<file path="config.mk">
export PLATFORM = asap7
export DESIGN_NAME = booth_seq_ctrl_flat
export DESIGN_NICKNAME = d
export VERILOG_FILES = /design/src/rtl/booth_seq_ctrl_if.sv /design/src/rtl/booth_seq_ctrl.sv /design/src/flat_wrapper.sv
export SDC_FILE = /design/constraint.sdc
export NUM_CORES = 1
export LEC_CHECK = 0
export ABC_AREA = 1
export BUFFER_PORTS_ARGS = -buffer_cell BUFx4_ASAP7_75t_R
export CORE_MARGIN = 1
export CORE_UTILIZATION = 31
export CORNER = BC
export DETAILED_ROUTE_END_ITERATION = 10
export GPL_ROUTABILITY_DRIVEN = 1
export HOLD_SLACK_MARGIN = 2.0
export RECOVER_POWER = 100
export SYNTH_ARGS = -nofsm -noshare
export SYNTH_HDL_FRONTEND = slang
export SYNTH_SLANG_ARGS = --single-unit
</file>
<file path="constraint.sdc">
# times in ps, capacitances in fF
create_clock -name clk -period 290 [get_ports clk]
set_input_delay 29 -clock clk [delete_from_list [all_inputs] [get_ports clk]]
set_output_delay 29 -clock clk [all_outputs]
set_load 2 [all_outputs]
</file>
<file path="src/rtl/booth_seq_ctrl_if.sv">
// rtl/booth_seq_ctrl_if.sv - request/result bundle for the sequential Booth multiplier
interface booth_seq_ctrl_if #(
  parameter int WIDTH = 8
);
  logic                   start;
  logic [WIDTH-1:0]       m_in;
  logic [WIDTH-1:0]       q_in;
  logic                   busy;
  logic                   done;
  logic [2*WIDTH-1:0]     product;

  // Requester side: issues operands, observes status and result
  modport master (
    output start, m_in, q_in,
    input  busy, done, product
  );

  // Multiplier side
  modport slave (
    input  start, m_in, q_in,
    output busy, done, product
  );
endinterface

</file>
<file path="src/rtl/booth_seq_ctrl.sv">
// rtl/booth_seq_ctrl.sv - radix-2 Booth sequential signed multiplier, one bit per cycle
module booth_seq_ctrl #(
  parameter int WIDTH = 8
) (
  input  logic           clk,
  input  logic           rst,
  booth_seq_ctrl_if.slave bus
);

  localparam int CW = $clog2(WIDTH + 1);

  typedef enum logic [1:0] {
    IDLE = 2'd0,
    ITER = 2'd1,
    DONE = 2'd2
  } state_t;

  state_t               state_q, state_d;
  // Accumulator and multiplicand carry one guard bit so -2^(WIDTH-1) negates cleanly
  logic [WIDTH:0]       a_q, a_d;
  logic [WIDTH:0]       m_q, m_d;
  logic [WIDTH:0]       a_sum;
  logic [WIDTH-1:0]     qr_q, qr_d;
  logic                 qm1_q, qm1_d;
  logic [CW-1:0]        count_q, count_d;
  logic [2*WIDTH-1:0]   product_q, product_d;

  // Next-state and datapath: accept in IDLE, one add/sub + arithmetic shift per ITER cycle
  always_comb begin
    state_d   = state_q;
    a_d       = a_q;
    m_d       = m_q;
    qr_d      = qr_q;
    qm1_d     = qm1_q;
    count_d   = count_q;
    product_d = product_q;
    a_sum     = a_q;

    case (state_q)
      IDLE: begin
        if (bus.start) begin
          m_d     = {bus.m_in[WIDTH-1], bus.m_in};
          a_d     = '0;
          qr_d    = bus.q_in;
          qm1_d   = 1'b0;
          count_d = CW'(WIDTH);
          state_d = ITER;
        end
      end

      ITER: begin
        case ({qr_q[0], qm1_q})
          2'b01:   a_sum = a_q + m_q;
          2'b10:   a_sum = a_q - m_q;
          default: a_sum = a_q;
        endcase
        a_d     = {a_sum[WIDTH], a_sum[WIDTH:1]};
        qr_d    = {a_sum[0], qr_q[WIDTH-1:1]};
        qm1_d   = qr_q[0];
        count_d = count_q - CW'(1);
        if (count_q == CW'(1)) begin
          state_d   = DONE;
          product_d = {a_d[WIDTH-1:0], qr_d};
        end
      end

      DONE: begin
        state_d = IDLE;
      end

      default: begin
        state_d = IDLE;
      end
    endcase
  end

  // State and datapath registers; reset aborts any operation in flight
  always_ff @(posedge clk) begin
    if (rst) begin
      state_q   <= IDLE;
      a_q       <= '0;
      m_q       <= '0;
      qr_q      <= '0;
      qm1_q     <= 1'b0;
      count_q   <= '0;
      product_q <= '0;
    end else begin
      state_q   <= state_d;
      a_q       <= a_d;
      m_q       <= m_d;
      qr_q      <= qr_d;
      qm1_q     <= qm1_d;
      count_q   <= count_d;
      product_q <= product_d;
    end
  end

  assign bus.busy    = (state_q == ITER);
  assign bus.done    = (state_q == DONE);
  assign bus.product = product_q;

endmodule

</file>
<file path="src/flat_wrapper.sv">
// flat-port wrapper written by rule: the top's interface ports become plain ports
module booth_seq_ctrl_flat 
#(
  parameter int WIDTH = 8
)
  (clk, rst, bus_start, bus_m_in, bus_q_in, bus_busy, bus_done, bus_product);
  booth_seq_ctrl_if #(.WIDTH(WIDTH)) bus_i ();
  input  logic clk;
  input  logic rst;
  input wire logic [$bits(bus_i.start)-1:0] bus_start;
  input wire logic [$bits(bus_i.m_in)-1:0] bus_m_in;
  input wire logic [$bits(bus_i.q_in)-1:0] bus_q_in;
  output wire logic [$bits(bus_i.busy)-1:0] bus_busy;
  output wire logic [$bits(bus_i.done)-1:0] bus_done;
  output wire logic [$bits(bus_i.product)-1:0] bus_product;
  assign bus_i.start = bus_start;
  assign bus_i.m_in = bus_m_in;
  assign bus_i.q_in = bus_q_in;
  assign bus_busy = bus_i.busy;
  assign bus_done = bus_i.done;
  assign bus_product = bus_i.product;
  booth_seq_ctrl #(.WIDTH(WIDTH)) u_core (.clk(clk), .rst(rst), .bus(bus_i));
endmodule
</file>
<file path="asap7_excerpts/config.mk">
# Some lines of asap7/config.mk
# A value set with ?= is a default, which the design's own settings replace.
export DONT_USE_CELLS          = *x1p*_ASAP7* *xp*_ASAP7*
export DONT_USE_CELLS          += SDF* ICG*
export IO_PLACER_H             ?= M4
export IO_PLACER_V             ?= M5
export MIN_ROUTING_LAYER       ?= M2
export MIN_CLK_ROUTING_LAYER   ?= M4
export MAX_ROUTING_LAYER       ?= M7
</file>
<file path="asap7_excerpts/tech.lef">
# Some lines of asap7/lef/asap7_tech_1x_201209.lef
LAYER M1
  TYPE ROUTING ;
  DIRECTION VERTICAL ;
  PITCH 0.036 ;
  WIDTH 0.018 ;
END M1
LAYER M2
  TYPE ROUTING ;
  DIRECTION HORIZONTAL ;
  WIDTH 0.018 ;
  PITCH 0.045 0.036 ;
END M2
LAYER M3
  TYPE ROUTING ;
  DIRECTION VERTICAL ;
  PITCH 0.036 ;
  WIDTH 0.018 ;
END M3
LAYER M4
  TYPE ROUTING ;
  DIRECTION HORIZONTAL ;
  PITCH 0.048 ;
  WIDTH 0.024 ;
END M4
LAYER M5
  TYPE ROUTING ;
  DIRECTION VERTICAL ;
  PITCH 0.048 ;
  WIDTH 0.024 ;
END M5
LAYER M6
  TYPE ROUTING ;
  DIRECTION HORIZONTAL ;
  PITCH 0.064 ;
  WIDTH 0.032 ;
END M6
LAYER M7
  TYPE ROUTING ;
  DIRECTION VERTICAL ;
  PITCH 0.064 ;
  WIDTH 0.032 ;
  TYPE ROUTING ;
  DIRECTION VERTICAL ;
END M7
# Some lines of asap7/lef/asap7sc7p5t_28_R_1x_220121a.lef
SITE asap7sc7p5t
  CLASS CORE ;
  SIZE 0.054 BY 0.270 ;
END asap7sc7p5t
</file>
<file path="asap7_excerpts/setRC.tcl">
# Some lines of asap7/setRC.tcl
# Resistance in kohm and capacitance in fF, per um of wire. Final timing uses extracted values instead.
set_layer_rc -layer M2 -resistance 4.62311E-02 -capacitance 1.84542E-01
set_layer_rc -layer M3 -resistance 3.63251E-02 -capacitance 1.53955E-01
set_layer_rc -layer M4 -resistance 2.03083E-02 -capacitance 1.89434E-01
set_layer_rc -layer M5 -resistance 1.93005E-02 -capacitance 1.71593E-01
set_layer_rc -layer M6 -resistance 1.18619E-02 -capacitance 1.76146E-01
set_layer_rc -layer M7 -resistance 1.25311E-02 -capacitance 1.47030E-01
set_wire_rc -signal -resistance 3.23151E-02 -capacitance 1.73323E-01
set_wire_rc -clock -resistance 5.13971E-02 -capacitance 1.44549E-01
</file>
<file path="asap7_excerpts/cells.lib">
/* Parts of the Liberty data used for synthesis and timing (excerpt, values as in the source). It
   holds, for a selection of cell families, the type with the most total area after synthesis of run
   1. It also covers part of the worst setup path after synthesis of run 1. Delay tables are given
   for some arcs of that path. All files have the units and conditions of the first. Other cells,
   attributes and tables are omitted. */
/* asap7/lib/NLDM/asap7sc7p5t_AO_RVT_FF_nldm_211120.lib.gz */
library (asap7sc7p5t_AO_RVT_FF_nldm_211120) {
  delay_model : table_lookup;
  capacitive_load_unit (1,ff);
  leakage_power_unit : "1pW";
  time_unit : "1ps";
  voltage_unit : "1V";
  nom_temperature : 0;
  nom_voltage : 0.77;
  operating_conditions (PVT_0P77V_0C) {
    process : 1;
    temperature : 0;
    voltage : 0.77;
  }
  cell (AOI21x1_ASAP7_75t_R) {
    area : 0.11664;
    leakage_power () {
      value : 80.7926;
    }
    pin (Y) {
      direction : output;
      function : "(!A1 * !B) + (!A2 * !B)";
      max_capacitance : 23.04;
    }
    pin (A1) {
      direction : input;
      capacitance : 1.23979;
    }
    pin (A2) {
      direction : input;
      capacitance : 1.08977;
    }
    pin (B) {
      direction : input;
      capacitance : 1.24162;
    }
  }
}
/* asap7/lib/NLDM/asap7sc7p5t_INVBUF_RVT_FF_nldm_220122.lib.gz */
library (asap7sc7p5t_INVBUF_RVT_FF_nldm_211120) {
  lu_table_template (delay_template_7x7_x1) {
    variable_1 : input_net_transition;
    variable_2 : total_output_net_capacitance;
  }
  cell (BUFx3_ASAP7_75t_R) {
    area : 0.08748;
    pin (Y) {
      direction : output;
      function : "A";
      max_capacitance : 92.16;
      timing () {
        related_pin : "A";
        timing_sense : positive_unate;
        timing_type : combinational;
        cell_rise (delay_template_7x7_x1) {
          index_1 ("5, 10, 20, 40, 80, 160, 320");
          index_2 ("1.44, 2.88, 5.76, 11.52, 23.04, 46.08, 92.16");
          values ( \
            "11.5991, 13.2707, 16.1685, 21.4832, 31.7658, 52.1587, 92.8633", \
            "13.1278, 14.7776, 17.6644, 22.9715, 33.2555, 53.6453, 94.3518", \
            "15.8255, 17.495, 20.3944, 25.6585, 35.9459, 56.3511, 97.0527", \
            "19.397, 21.1285, 24.0605, 29.4169, 39.6587, 60.0748, 100.767", \
            "24.01, 25.8579, 28.8689, 34.2457, 44.549, 64.9698, 105.804", \
            "29.7434, 31.8028, 35.0564, 40.4207, 50.6544, 71.1613, 111.883", \
            "36.184, 38.5544, 42.1955, 48.0169, 58.3653, 78.6883, 119.356" \
          );
        }
      }
    }
    pin (A) {
      direction : input;
      capacitance : 0.693513;
    }
  }
  cell (INVx1_ASAP7_75t_R) {
    area : 0.04374;
    leakage_power () {
      value : 32.6162;
    }
    pin (Y) {
      direction : output;
      function : "!A";
      max_capacitance : 46.08;
      timing () {
        related_pin : "A";
        timing_sense : negative_unate;
        timing_type : combinational;
        cell_fall (delay_template_7x7_x1) {
          index_1 ("5, 10, 20, 40, 80, 160, 320");
          index_2 ("0.72, 1.44, 2.88, 5.76, 11.52, 23.04, 46.08");
          values ( \
            "4.69356, 6.37879, 9.72935, 16.3992, 29.7051, 56.2699, 109.458", \
            "5.91043, 7.93671, 11.3697, 17.9746, 31.2557, 57.8164, 110.967", \
            "7.4414, 10.1602, 14.3589, 21.2492, 34.4354, 61.0358, 114.182", \
            "9.35102, 13.0167, 18.6943, 27.2499, 40.9069, 67.4718, 120.526", \
            "11.6061, 16.525, 24.021, 35.6269, 53.035, 80.1167, 133.667", \
            "14.0438, 20.6049, 30.6629, 45.8437, 69.4384, 104.651, 159.314", \
            "15.9662, 24.7547, 38.2493, 58.9832, 90.5531, 137.12, 207.424" \
          );
        }
      }
    }
    pin (A) {
      direction : input;
      capacitance : 0.683716;
    }
  }
}
/* asap7/lib/NLDM/asap7sc7p5t_SIMPLE_RVT_FF_nldm_211120.lib.gz */
library (asap7sc7p5t_SIMPLE_RVT_FF_nldm_250407) {
  lu_table_template (delay_template_7x7) {
    variable_1 : input_net_transition;
    variable_2 : total_output_net_capacitance;
  }
  cell (NAND2x1_ASAP7_75t_R) {
    area : 0.08748;
    cell_leakage_power : 73.0228;
    leakage_power () {
      value : 73.0228;
    }
    pin (Y) {
      direction : output;
      function : "(!A) + (!B)";
      max_capacitance : 46.08;
    }
    pin (A) {
      direction : input;
      capacitance : 1.07898;
    }
    pin (B) {
      direction : input;
      capacitance : 1.08055;
    }
  }
  cell (NAND2x2_ASAP7_75t_R) {
    area : 0.1458;
    pin (Y) {
      direction : output;
      function : "(!A) + (!B)";
      max_capacitance : 92.16;
      timing () {
        related_pin : "B";
        timing_sense : negative_unate;
        timing_type : combinational;
        cell_rise (delay_template_7x7) {
          index_1 ("5, 10, 20, 40, 80, 160, 320");
          index_2 ("1.44, 2.88, 5.76, 11.52, 23.04, 46.08, 92.16");
          values ( \
            "6.34255, 8.44249, 12.4331, 20.1678, 35.4578, 65.9191, 126.773", \
            "7.92297, 10.0419, 14.0515, 21.8378, 37.182, 67.673, 128.519", \
            "10.1703, 12.9648, 17.418, 25.23, 40.6147, 71.1516, 132.055", \
            "13.4707, 17.103, 22.9483, 32.1045, 47.5638, 78.1597, 139.102", \
            "18.4065, 23.1983, 30.8732, 42.9056, 61.3501, 92.3147, 153.208", \
            "26.0384, 32.2279, 42.4121, 58.3301, 82.613, 119.963, 181.664", \
            "38.362, 46.5426, 59.8287, 80.7345, 113.105, 162.384, 237.035" \
          );
        }
      }
    }
    pin (A) {
      direction : input;
      capacitance : 2.09909;
    }
    pin (B) {
      direction : input;
      capacitance : 2.22176;
    }
  }
}
/* asap7/lib/NLDM/asap7sc7p5t_SEQ_RVT_FF_nldm_220123.lib */
library (asap7sc7p5t_SEQ_RVT_FF_nldm_220123) {
  cell (DFFHQNx1_ASAP7_75t_R) {
    area : 0.2916;
    leakage_power () {
      value : 150.698;
    }
    pin (QN) {
      direction : output;
      function : "IQN";
      max_capacitance : 46.08;
    }
    pin (CLK) {
      direction : input;
      capacitance : 0.52201;
    }
    pin (D) {
      direction : input;
      capacitance : 0.62135;
    }
    ff (IQN,IQNN) {
      clocked_on : "CLK";
      next_state : "!D";
    }
  }
}
</file>
[Cells and area after synthesis of run 1, for the excerpt's cell types]
Cells by type
  DFFHQNx1: number 47, area of all instances 13.705 sq um
  AOI21x1: number 33, area of all instances 3.849 sq um
  NAND2x1: number 39, area of all instances 3.412 sq um
  INVx1: number 70, area of all instances 3.062 sq um
  NAND2x2: number 3, area of all instances 0.437 sq um
  BUFx3: number 2, area of all instances 0.175 sq um
  other types (24): number 180, area of all instances 19.056 sq um
  all cells: number 374, area of all instances 43.696 sq um

[Slew, load and delay along the worst setup path after synthesis of run 1]
OpenSTA, ideal clock, no wires.
Start of the path
  path kind: register to register
  clock arrival at the launching flip-flop: 0.0 ps
Arcs
  DFFHQNx1: pins CLK -> QN, edge in and out rise -> rise, input slew 0.0 ps, fanout 3, load 3.24 fF, arc delay 42.1 ps, output arrival 42.1 ps
  INVx2: pins A -> Y, edge in and out rise -> fall, input slew 27.9 ps, fanout 2, load 2.74 fF, arc delay 10.6 ps, output arrival 52.8 ps
  NAND2x2: pins B -> Y, edge in and out fall -> rise, input slew 13.0 ps, fanout 4, load 4.53 fF, arc delay 13.3 ps, output arrival 66.0 ps
  BUFx3: pins A -> Y, edge in and out rise -> rise, input slew 23.1 ps, fanout 10, load 11.41 fF, arc delay 26.1 ps, output arrival 92.2 ps
  NAND2x1: pins B -> Y, edge in and out rise -> fall, input slew 25.9 ps, fanout 1, load 1.00 fF, arc delay 9.0 ps, output arrival 101.2 ps
  XOR2x2: pins A -> Y, edge in and out fall -> rise, input slew 11.7 ps, fanout 1, load 2.24 fF, arc delay 26.9 ps, output arrival 128.0 ps
  FAx1: pins B -> CON, edge in and out rise -> fall, input slew 11.7 ps, fanout 2, load 2.34 fF, arc delay 20.8 ps, output arrival 148.9 ps
  FAx1: pins CI -> CON, edge in and out fall -> rise, input slew 33.0 ps, fanout 3, load 2.31 fF, arc delay 30.5 ps, output arrival 179.4 ps
  INVx1: pins A -> Y, edge in and out rise -> fall, input slew 45.3 ps, fanout 1, load 1.28 fF, arc delay 12.6 ps, output arrival 192.0 ps
  NAND3x1: pins C -> Y, edge in and out fall -> rise, input slew 15.9 ps, fanout 2, load 2.17 fF, arc delay 18.6 ps, output arrival 210.6 ps
  AOI21x1: pins A2 -> Y, edge in and out rise -> fall, input slew 24.0 ps, fanout 2, load 2.09 fF, arc delay 12.0 ps, output arrival 222.6 ps
  XOR2x2: pins A -> Y, edge in and out fall -> rise, input slew 16.2 ps, fanout 1, load 1.09 fF, arc delay 25.9 ps, output arrival 248.6 ps
  AOI21x1: pins A2 -> Y, edge in and out rise -> fall, input slew 8.2 ps, fanout 2, load 2.19 fF, arc delay 9.7 ps, output arrival 258.2 ps
  NOR2x1: pins B -> Y, edge in and out fall -> rise, input slew 20.2 ps, fanout 1, load 0.61 fF, arc delay 8.7 ps, output arrival 267.0 ps
  OA21x2: pins A1 -> Y, edge in and out rise -> rise, input slew 12.2 ps, fanout 1, load 0.62 fF, arc delay 16.4 ps, output arrival 283.4 ps
At the end point
  data arrival time: 283.4 ps
  data required time: 274.9 ps
  path slack: -8.4 ps

==> flow_summary.toml, run 1 <==
[floorplanning]
start_util = 0.318
pin_count = 37
core-area_sq_um = 137
rows = 43
die_height_um = 13.9
die_area_sq_um = 192
die_x_um = 13.9

[route]
vias_per_cell = 6.07
drt-pass1-iter-count = 4
wl_um = 790
vias = 3003
drt_iter0_drc = 94
routedWlPerCell_um = 1.60
route.detailed.drc = 0
drtAntennaViolNets = 0

[sta]
slew_violations = 0
tightest_slew_ps = 114
skew_ps = 2.64
timing.final.ws_setup_ps = 15.9
relSlewSlack = 0.644
hold_ws_ps = 3.75
fin_crit_ps = 274
rsz0062_at_grt = "no"
fin_crit_sh = 0.945
tns_ps = 0
setup_violations = 0
fmax_mhz = 3650
hold_viol = 0

[logic_synthesis]
synthSimpleGateAreaFrac = 0.239
synth-compound-area-share = 0.292
synth_cell_type_count = 30
netlist_area_sq_um = 43.7
syn_inst = 374
synthAdderAreaFrac = 0.00934
synth_area_per_cell_sq_um = 0.117
synth_fp_nets = 395
synth-seq-cells = 47
synth_comb_area_leader = "compound AO/OA/AOI/OAI gates"
synth_xor_area_frac = 0.0447
yosysWarnings = 1
seq_area_frac_synth = 0.314

[layout]
nFillCells = 691
seq_area_sq_um = 13.7
area.growth.synth_to_final_pct = 14.4
mostFrequentLayoutCell = "INVx1"
final_util = 0.364
final_cell_mix = "70 x INVx1, 47 x DFFHQNx1, 41 x BUFx4, 40 x NAND2x1, 33 x AOI21x1"
multi_input_comb_area_sq_um = 25.5
stdcell_count = 495
nNetsFinal = 430
fin_area_sq_um = 50.0
drive_gt1_frac = 0.289
n_antenna_cell = 0

[clock_tree]
cts_resized = 0
ctsLongestPathBuffers = 2
clk_pin_slew_ps = 21
htree_levels = 2
cts_made_buffers = 5
cts_root_buf = "BUFx4"
cts_tree = "built"
cts_sinks = 47
postCtsSetupBuffers = 0
clk_latency_ps = 44

[pwr]
seq_power_share = 0.404
p_switching_uw = 257
leakagePower_nw = 31.5
swShare = 0.369
total_power_uw = 696
power_frac_clock = 0.199
ir_drop_mv = 3.78
power_density_mw_per_mm2 = 13900
internal_power_uw = 439
pwr-share-comb = 0.397

[setup_path]
required_ps = 324
crit_type = "reg -> reg"
path_cells = "INVx2 -> NAND2x1 -> BUFx6f -> OAI21x1 -> XOR2x2 -> XOR2x1 -> NOR2x1 -> NAND2x1 -> NAND2x1 -> XNOR2x1 -> NOR2x2 -> OAI21x1 -> AOI21x1"
critPathLaunchType = "flop"
end_kind = "flop"
arrival_ps = 308
cp_max_fo = 12
slowest_stage = "DFFHQNx1"
crit_top_cell = "NAND2x1"
cpPeakStageDelay_ps = 44

[run_status]
status = "completed"

[placed_design]
hpwl_um = 611
dp_slack_ps = 12.8
post_dp_cell_area_sq_um = 49.3
placed_cells = 487
port_buffers = 36
place.gp.congestion = 0.519

[grt]
grt_pass1_wl_um = 1340
grt.overflow.total = 0
track_usage = 0.0526
grt_pass1_vias = 2929
grt_max_degree = 23

[run]
maxCapViolCount = 0

[hold_path]
worstHoldPathType = "in -> reg"
[critical path: cells and delay by family, from the launching register on]
family / cells / cell delay (ps)
flip-flops: 1 / 44
AO/OA/AOI/OAI: 3 / 45
XOR/XNOR: 3 / 80
buffers and inverters: 2 / 29
AND/OR/NAND/NOR: 5 / 62
[cells in the mapped netlist]
library cell / n / share of area
INVx1: 70 / 0.070
DFFHQNx1: 47 / 0.31
NAND2x1: 39 / 0.078
AOI21x1: 33 / 0.088
NOR2x1: 26 / 0.052
AO21x1: 23 / 0.046
OA21x2: 20 / 0.047
AND2x2: 17 / 0.034
OAI21x1: 16 / 0.043
OA211x2: 15 / 0.040
BUFx2: 13 / 0.022
AND3x1: 9 / 0.018
NAND3x1: 8 / 0.029
XOR2x2: 8 / 0.029
AO32x1: 5 / 0.013
OR3x1: 4 / 0.0080
NAND2x2: 3 / 0.010
AOI211x1: 2 / 0.0080
BUFx3: 2 / 0.0040
FAx1: 2 / 0.0093
INVx2: 2 / 0.0027
XNOR2x2: 2 / 0.0073
AND4x1: 1 / 0.0023
AO221x1: 1 / 0.0033
BUFx6f: 1 / 0.0033
NOR2x2: 1 / 0.0033
NOR3x1: 1 / 0.0037
OAI22x1: 1 / 0.0033
XNOR2x1: 1 / 0.0040
XOR2x1: 1 / 0.0040
[cell type report]
class | instances | area share
Tap cell | 86 | 0.0501
Timing Repair Buffer | 44 | 0.0878
Sequential cell | 47 | 0.274
Clock inverter | 1 | 0.00233
Multi-Input combinational cell | 239 | 0.510
Inverter | 72 | 0.0636
Clock buffer | 6 | 0.0125
[repair_timing]
item                                    in CTS  in global routing
endpoints found under the setup margin       0                  0
hold endpoints to repair                     0                  1
hold buffers                                 0                  1
[kinds of logic after synthesis]
logic type               count (synthesis)
AO/OA/AOI/OAI                          116
XOR/XNOR                                12
adder cells (fa/ha/maj)                  2
buffers and inverters                   88
flip-flops                              47
AND/OR/NAND/NOR                        109
[power by group through the flow]
stage	clock (mW)	sequential (mW)	combinational (mW)
after CTS	0.141	0.282	0.279
final	0.138	0.281	0.276
after global placement	0	0.291	0.276
after global routing	0.148	0.283	0.292
after floorplan	0	0.289	0.246
after detailed placement	0	0.291	0.278
[per-layer routing]
| metal | share of wire | vias to the layer above | GRT usage | wire [um] |
|---|---|---|---|---|
| M2 | 0.42 | 1609 | 0.123 | 332 |
| M5 | 0.041 | 0 | 0.0193 | 32 |
| M1 | - | 1264 | - | - |
| M7 | 0 | - | 0 | 0 |
| M3 | 0.48 | 98 | 0.102 | 383 |
| M6 | 0 | 0 | 0 | 0 |
| M4 | 0.052 | 32 | 0.0117 | 41 |
[flip-flops by register name (all words and copies together) (netlist names)]
signal              flops
u_core.m_q              8
u_core.qr_q             8
u_core.qm1_q            1
u_core.bus.product     16
u_core.count_q          4
u_core.state_q          2
u_core.a_q              8
[worst paths after layout]
| path | start | end | slack (ps) | cells after the start |
|---|---|---|---|---|
| max | u_core.qr_q[0]$_SDFFE_PP0P_ | u_core.a_q[5]$_SDFFE_PP0P_ | 16 | 13 |
| min | rst | u_core.count_q[3]$_SDFFE_PP0P_ | 4 | 2 |
| max reg2reg | u_core.qr_q[0]$_SDFFE_PP0P_ | u_core.a_q[5]$_SDFFE_PP0P_ | 16 | 13 |
| min reg2reg | u_core.qr_q[2]$_SDFFE_PP0P_ | u_core.bus.product[1]$_SDFFE_PP0P_ | 38 | 1 |
No activity file was read; power rests on OpenSTA's default activity.
==> run 2: changes to the inputs <==
- CELL_PAD_IN_SITES_DETAIL_PLACEMENT: not set -> 0
- CELL_PAD_IN_SITES_GLOBAL_PLACEMENT: not set -> 2
- CORE_UTILIZATION: 31 -> 34
- PLACE_DENSITY_LB_ADDON: not set -> 0.1
==> run 2 against run 1 <==
Compared with the run above:
- global-route usage up 0.93 points
- non-clock buffer count up 1
- clock-buffer cell count unchanged
- final cell count down 0.61%
- combinational power about the same
- maximum frequency about the same
- wire length up 7.1%
- first-iteration DRC count down 46%
- power up 2.4%
- cell area up 0.12%
==> flow_summary.toml, run 2 (same netlist as run 1, synthesis figures left out) <==
[floorplanning]
core-area_sq_um = 125
die_area_sq_um = 178
die_height_um = 13.3
die_x_um = 13.3
pin_count = 37
start_util = 0.350
rows = 41

[layout]
area.growth.synth_to_final_pct = 14.6
stdcell_count = 492
final_cell_mix = "71 x INVx1, 47 x DFFHQNx1, 41 x BUFx4, 40 x NAND2x1, 33 x AOI21x1"
n_antenna_cell = 0
largest_reg_flops = 16
nNetsFinal = 431
fin_area_sq_um = 50.1
drive_gt1_frac = 0.288
final_util = 0.401
mostFrequentLayoutCell = "INVx1"

[sta]
timing.final.ws_setup_ps = 15.7
hold_ws_ps = 3.91
fmax_mhz = 3650
skew_ps = 2.57
slew_violations = 0
tns_ps = 0
relSlewSlack = 0.656
tightest_slew_ps = 110
fin_crit_sh = 0.946
setup_violations = 0
fin_crit_ps = 274
hold_viol = 0
rsz0062_at_grt = "no"

[route]
m4_length_um = 54
wl_m2_um = 387
drt-pass1-iter-count = 4
wl_m3_um = 378
drt_iter0_drc = 51
routedWlPerCell_um = 1.72
route.detailed.drc = 0
vias = 3024
drtAntennaViolNets = 0
vias_per_cell = 6.15
wl_um = 846

[setup_path]
cp_max_fo = 12
ff2ff_setup_slack_ps = 16
required_ps = 327
crit_family = "simple AND/OR/NAND/NOR gates"
cpPeakStageDelay_ps = 43
end_kind = "flop"
arrival_ps = 311
slowest_stage = "DFFHQNx1"
critPathLaunchType = "flop"
reg2reg_from = "u_core.qr_q[0]$_SDFFE_PP0P_"
r2r_cells = 13
path_cells = "INVx2 -> NAND2x1 -> BUFx6f -> NAND2x1 -> XOR2x2 -> FAx1 -> INVx1 -> NAND3x1 -> AOI21x1 -> XOR2x2 -> AOI21x1 -> NOR2x1 -> OA21x2"
timing.rr.end = "u_core.a_q[4]$_SDFFE_PP0P_"
crit_type = "reg -> reg"
cp_num_buf_inv = 3

[clock_tree]
cts_sinks = 47
cts_root_buf = "BUFx4"
htree_levels = 2
cts_made_buffers = 5
cts_tree = "built"
ctsLongestPathBuffers = 2
clk_pin_slew_ps = 20
cts_resized = 0
clk_latency_ps = 45

[grt]
grt_pass1_wl_um = 1400
grt.overflow.total = 0
grt_max_degree = 25
track_usage = 0.0619
grt_pass1_vias = 2873

[placed_design]
port_buffers = 36
placed_cells = 482
post_dp_cell_area_sq_um = 49.1
dp_slack_ps = 8.24
place.gp.congestion = 0.520
hpwl_um = 648

[hold_path]
worstHoldPathType = "in -> reg"
hold-path-endpoint = "u_core.a_q[7]$_SDFFE_PP0P_"
hold_depth = 2
hold_start = "rst"

[run]
maxCapViolCount = 0

[pwr]
total_power_uw = 713
leakagePower_nw = 31.7
ir_drop_mv = 5.42
power_density_mw_per_mm2 = 14200

[run_status]
status = "completed"
-- run 2: final cells by class --
type | count | area [sq um]
Clock inverter | 1 | 0.102
Tap cell | 82 | 2.39
Timing Repair Buffer | 45 | 4.48
Clock buffer | 6 | 0.744
Inverter | 72 | 3.16
Sequential cell | 47 | 13.7
Fill cell | 671 | 74.9
Multi-Input combinational cell | 239 | 25.5
-- run 2: timing repair --
action | 4_1_cts | 5_1_grt
endpoints found under the setup margin | 0 | 3
hold endpoints to repair | 1 | 0
setup buffers | 0 | 2
hold buffers | 1 | 0
-- run 2: worst reg2reg max path, stage by stage (launching register included) --
cell and delay, ps:
DFFHQNx1 43, INVx2 9, NAND2x1 11, BUFx6f 21
NAND2x1 19, XOR2x2 29, FAx1 28, INVx1 13
NAND3x1 18, AOI21x1 13, XOR2x2 26, AOI21x1 10
NOR2x1 10, OA21x2 17
-- run 2: report_power, final --
part / leakage [nW] / switching, mW / internal, mW
clock: 0.690 / 0.0854 / 0.0678
sequential: 7.66 / 0.0149 / 0.267
combinational: 23.4 / 0.158 / 0.120
-- run 2: how the worst max path moves through the flow --
stage,from,slack (ps),depth (start not counted),to
after floorplan,u_core.qr_q[0]$_SDFFE_PP0P_,-5,14,u_core.a_q[4]$_SDFFE_PP0P_
after global placement,u_core.qr_q[0]$_SDFFE_PP0P_,12,13,u_core.a_q[4]$_SDFFE_PP0P_
after detailed placement,u_core.qr_q[0]$_SDFFE_PP0P_,8,13,u_core.a_q[4]$_SDFFE_PP0P_
after CTS,u_core.qr_q[0]$_SDFFE_PP0P_,10,13,u_core.a_q[4]$_SDFFE_PP0P_
after global routing,u_core.qr_q[0]$_SDFFE_PP0P_,3,13,u_core.a_q[4]$_SDFFE_PP0P_
final,u_core.qr_q[0]$_SDFFE_PP0P_,16,13,u_core.a_q[4]$_SDFFE_PP0P_
-- run 2: routing by layer --
layer | track usage | part of all wire
M5 | 0.0197 | 0.031
M7 | 0 | 0
M3 | 0.114 | 0.45
M4 | 0.0215 | 0.064
M6 | 0 | 0
M2 | 0.148 | 0.46
==> run 3: changes to the inputs <==
- CORE_UTILIZATION: 34 -> 35
- CTS_BUF_LIST: not set -> BUFx4_ASAP7_75t_R
- PLACE_DENSITY: not set -> 0.86
- PLACE_DENSITY_LB_ADDON: 0.1 -> not set
==> run 3 against run 2 <==
Compared with the run above:
- register-to-register slack got worse by 4 ps
- via count fell by 1.3%
- clock-buffer cell count fell by 1
- critical endpoint unchanged
- largest power group unchanged
==> flow_summary.toml, run 3 (same netlist as run 1, synthesis figures left out) <==
[setup_path]
cp_max_fo = 12
timing.rr.end = "u_core.a_q[4]$_SDFFE_PP0P_"
crit_type = "reg -> reg"
r2r_cells = 13
required_ps = 327
arrival_ps = 315
end_kind = "flop"
ff2ff_setup_slack_ps = 12
critPathLaunchType = "flop"
critPathCapture = "u_core.a_q[4]$_SDFFE_PP0P_"
reg2reg_from = "u_core.qr_q[0]$_SDFFE_PP0P_"
startpoint = "u_core.qr_q[0]$_SDFFE_PP0P_"

[placed_design]
port_buffers = 36
hpwl_um = 605
place.gp.congestion = 0.523
post_dp_cell_area_sq_um = 49.1
dp_slack_ps = 9.90

[clock_tree]
clk_latency_ps = 45
cts_root_buf = "BUFx4"
clk_pin_slew_ps = 23
ctsLongestPathBuffers = 2
cts_tree = "built"
cts_resized = 0
cts_sinks = 47
htree_levels = 2
cts_made_buffers = 5

[layout]
area.growth.synth_to_final_pct = 15.3
fin_area_sq_um = 50.4
nNetsFinal = 432
largest_reg_flops = 16
final_cell_mix = "70 x INVx1, 47 x DFFHQNx1, 41 x BUFx4, 39 x NAND2x1, 33 x AOI21x1"
nFillCells = 651
n_antenna_cell = 0
drive_gt1_frac = 0.296
mostFrequentLayoutCell = "INVx1"
multi_input_comb_area_sq_um = 25.5
seq_area_sq_um = 13.7
final_util = 0.409

[route]
wl_um = 789
vias = 2985
drt_iter0_drc = 44
drtAntennaViolNets = 0
vias_per_cell = 6.04
routedWlPerCell_um = 1.60
drt-pass1-iter-count = 4
route.detailed.drc = 0

[sta]
setup_violations = 0
fmax_mhz = 3590
fin_crit_sh = 0.960
skew_ps = 3.54
hold_ws_ps = 14.1
hold_viol = 0
tightest_slew_ps = 108
timing.final.ws_setup_ps = 11.7
relSlewSlack = 0.663
slew_violations = 0
rsz0062_at_grt = "no"
fin_crit_ps = 278

[floorplanning]
die_area_sq_um = 174
pin_count = 37
die_x_um = 13.2
start_util = 0.355
rows = 41
die_height_um = 13.2
core-area_sq_um = 123

[pwr]
ir_drop_mv = 4.48
power_density_mw_per_mm2 = 14000
leakagePower_nw = 31.8

[grt]
grt_max_degree = 21
grt_pass1_vias = 2853
grt_pass1_wl_um = 1350
grt.overflow.total = 0
track_usage = 0.0581

[run]
maxCapViolCount = 0

[run_status]
status = "completed"

[hold_path]
worstHoldPathType = "in -> reg"
## run 3: cell count changes in the layout (fill, tap and decap cells not counted), sizes merged
cell	before	now
CKINVDC	0	1
INV	73	74
## run 3: area by class of cell
type                    instances  share of cell area
clock buffers                   5              0.0101
clock inverters                 3             0.00984
repair buffers                 46              0.0906
inverters                      72              0.0631
multi-input cells             239               0.507
flip-flops and latches         47               0.272
well taps                      82              0.0475
## run 3: routing by layer
layer  GRT usage  vias to the layer above  routed length, um
M3         0.109                      106                377
M4        0.0132                       25                 42
M2         0.146                     1584                345
M1             -                     1270                  -
M6             0                        0                  0
M5        0.0158                        0                 23
M7             0                        -                  0
## run 3: where the power goes
part | internal (mW) | switching (mW) | leakage, nW
clock network | 0.0501 | 0.0944 | 0.594
registers | 0.266 | 0.0151 | 7.66
logic | 0.120 | 0.158 | 23.6
total | 0.437 | 0.267 | 31.8
## run 3: repair_timing
action	4_1_cts	5_1_grt
endpoints found under the setup margin	0	2
hold endpoints to repair	1	1
hold buffers	1	1
setup buffers	0	2
## run 3: critical path, stage by stage, from the launching register on
cell and delay, ps:
DFFHQNx1 47, INVx2 12, NAND2x2 8, BUFx6f 20, NAND2x1 18, XOR2x2 29, FAx1 27, INVx1 13
NAND3x1 18, AOI21x1 13, XOR2x2 26, AOI21x1 10, NOR2x1 9, OA21x2 17
## run 3: metrics by stage
step | TNS, ps | cells | power, mW
finish | 0 | 494 | 0.704
detailed placement | 0 | 482 | 0.569
global placement | 0 | 482 | 0.568
CTS | 0 | 491 | 0.707
floorplan | -4.98 | 374 | 0.535
global route | 0 | 494 | 0.729
## run 3: worst min path at each step
stage | start | slack (ps) | cells past startpoint | end
5_1_grt | bus_q_in[2] | 13 | 4 | u_core.qr_q[2]$_SDFFE_PP0P_
3_5_place_dp | u_core.qr_q[2]$_SDFFE_PP0P_ | 38 | 1 | u_core.bus.product[1]$_SDFFE_PP0P_
2_1_floorplan | bus_q_in[2] | 33 | 2 | u_core.qr_q[2]$_SDFFE_PP0P_
4_1_cts | bus_q_in[2] | 2 | 3 | u_core.qr_q[2]$_SDFFE_PP0P_
3_3_place_gp | u_core.qr_q[2]$_SDFFE_PP0P_ | 38 | 1 | u_core.bus.product[1]$_SDFFE_PP0P_
6_report | bus_q_in[2] | 14 | 4 | u_core.qr_q[2]$_SDFFE_PP0P_
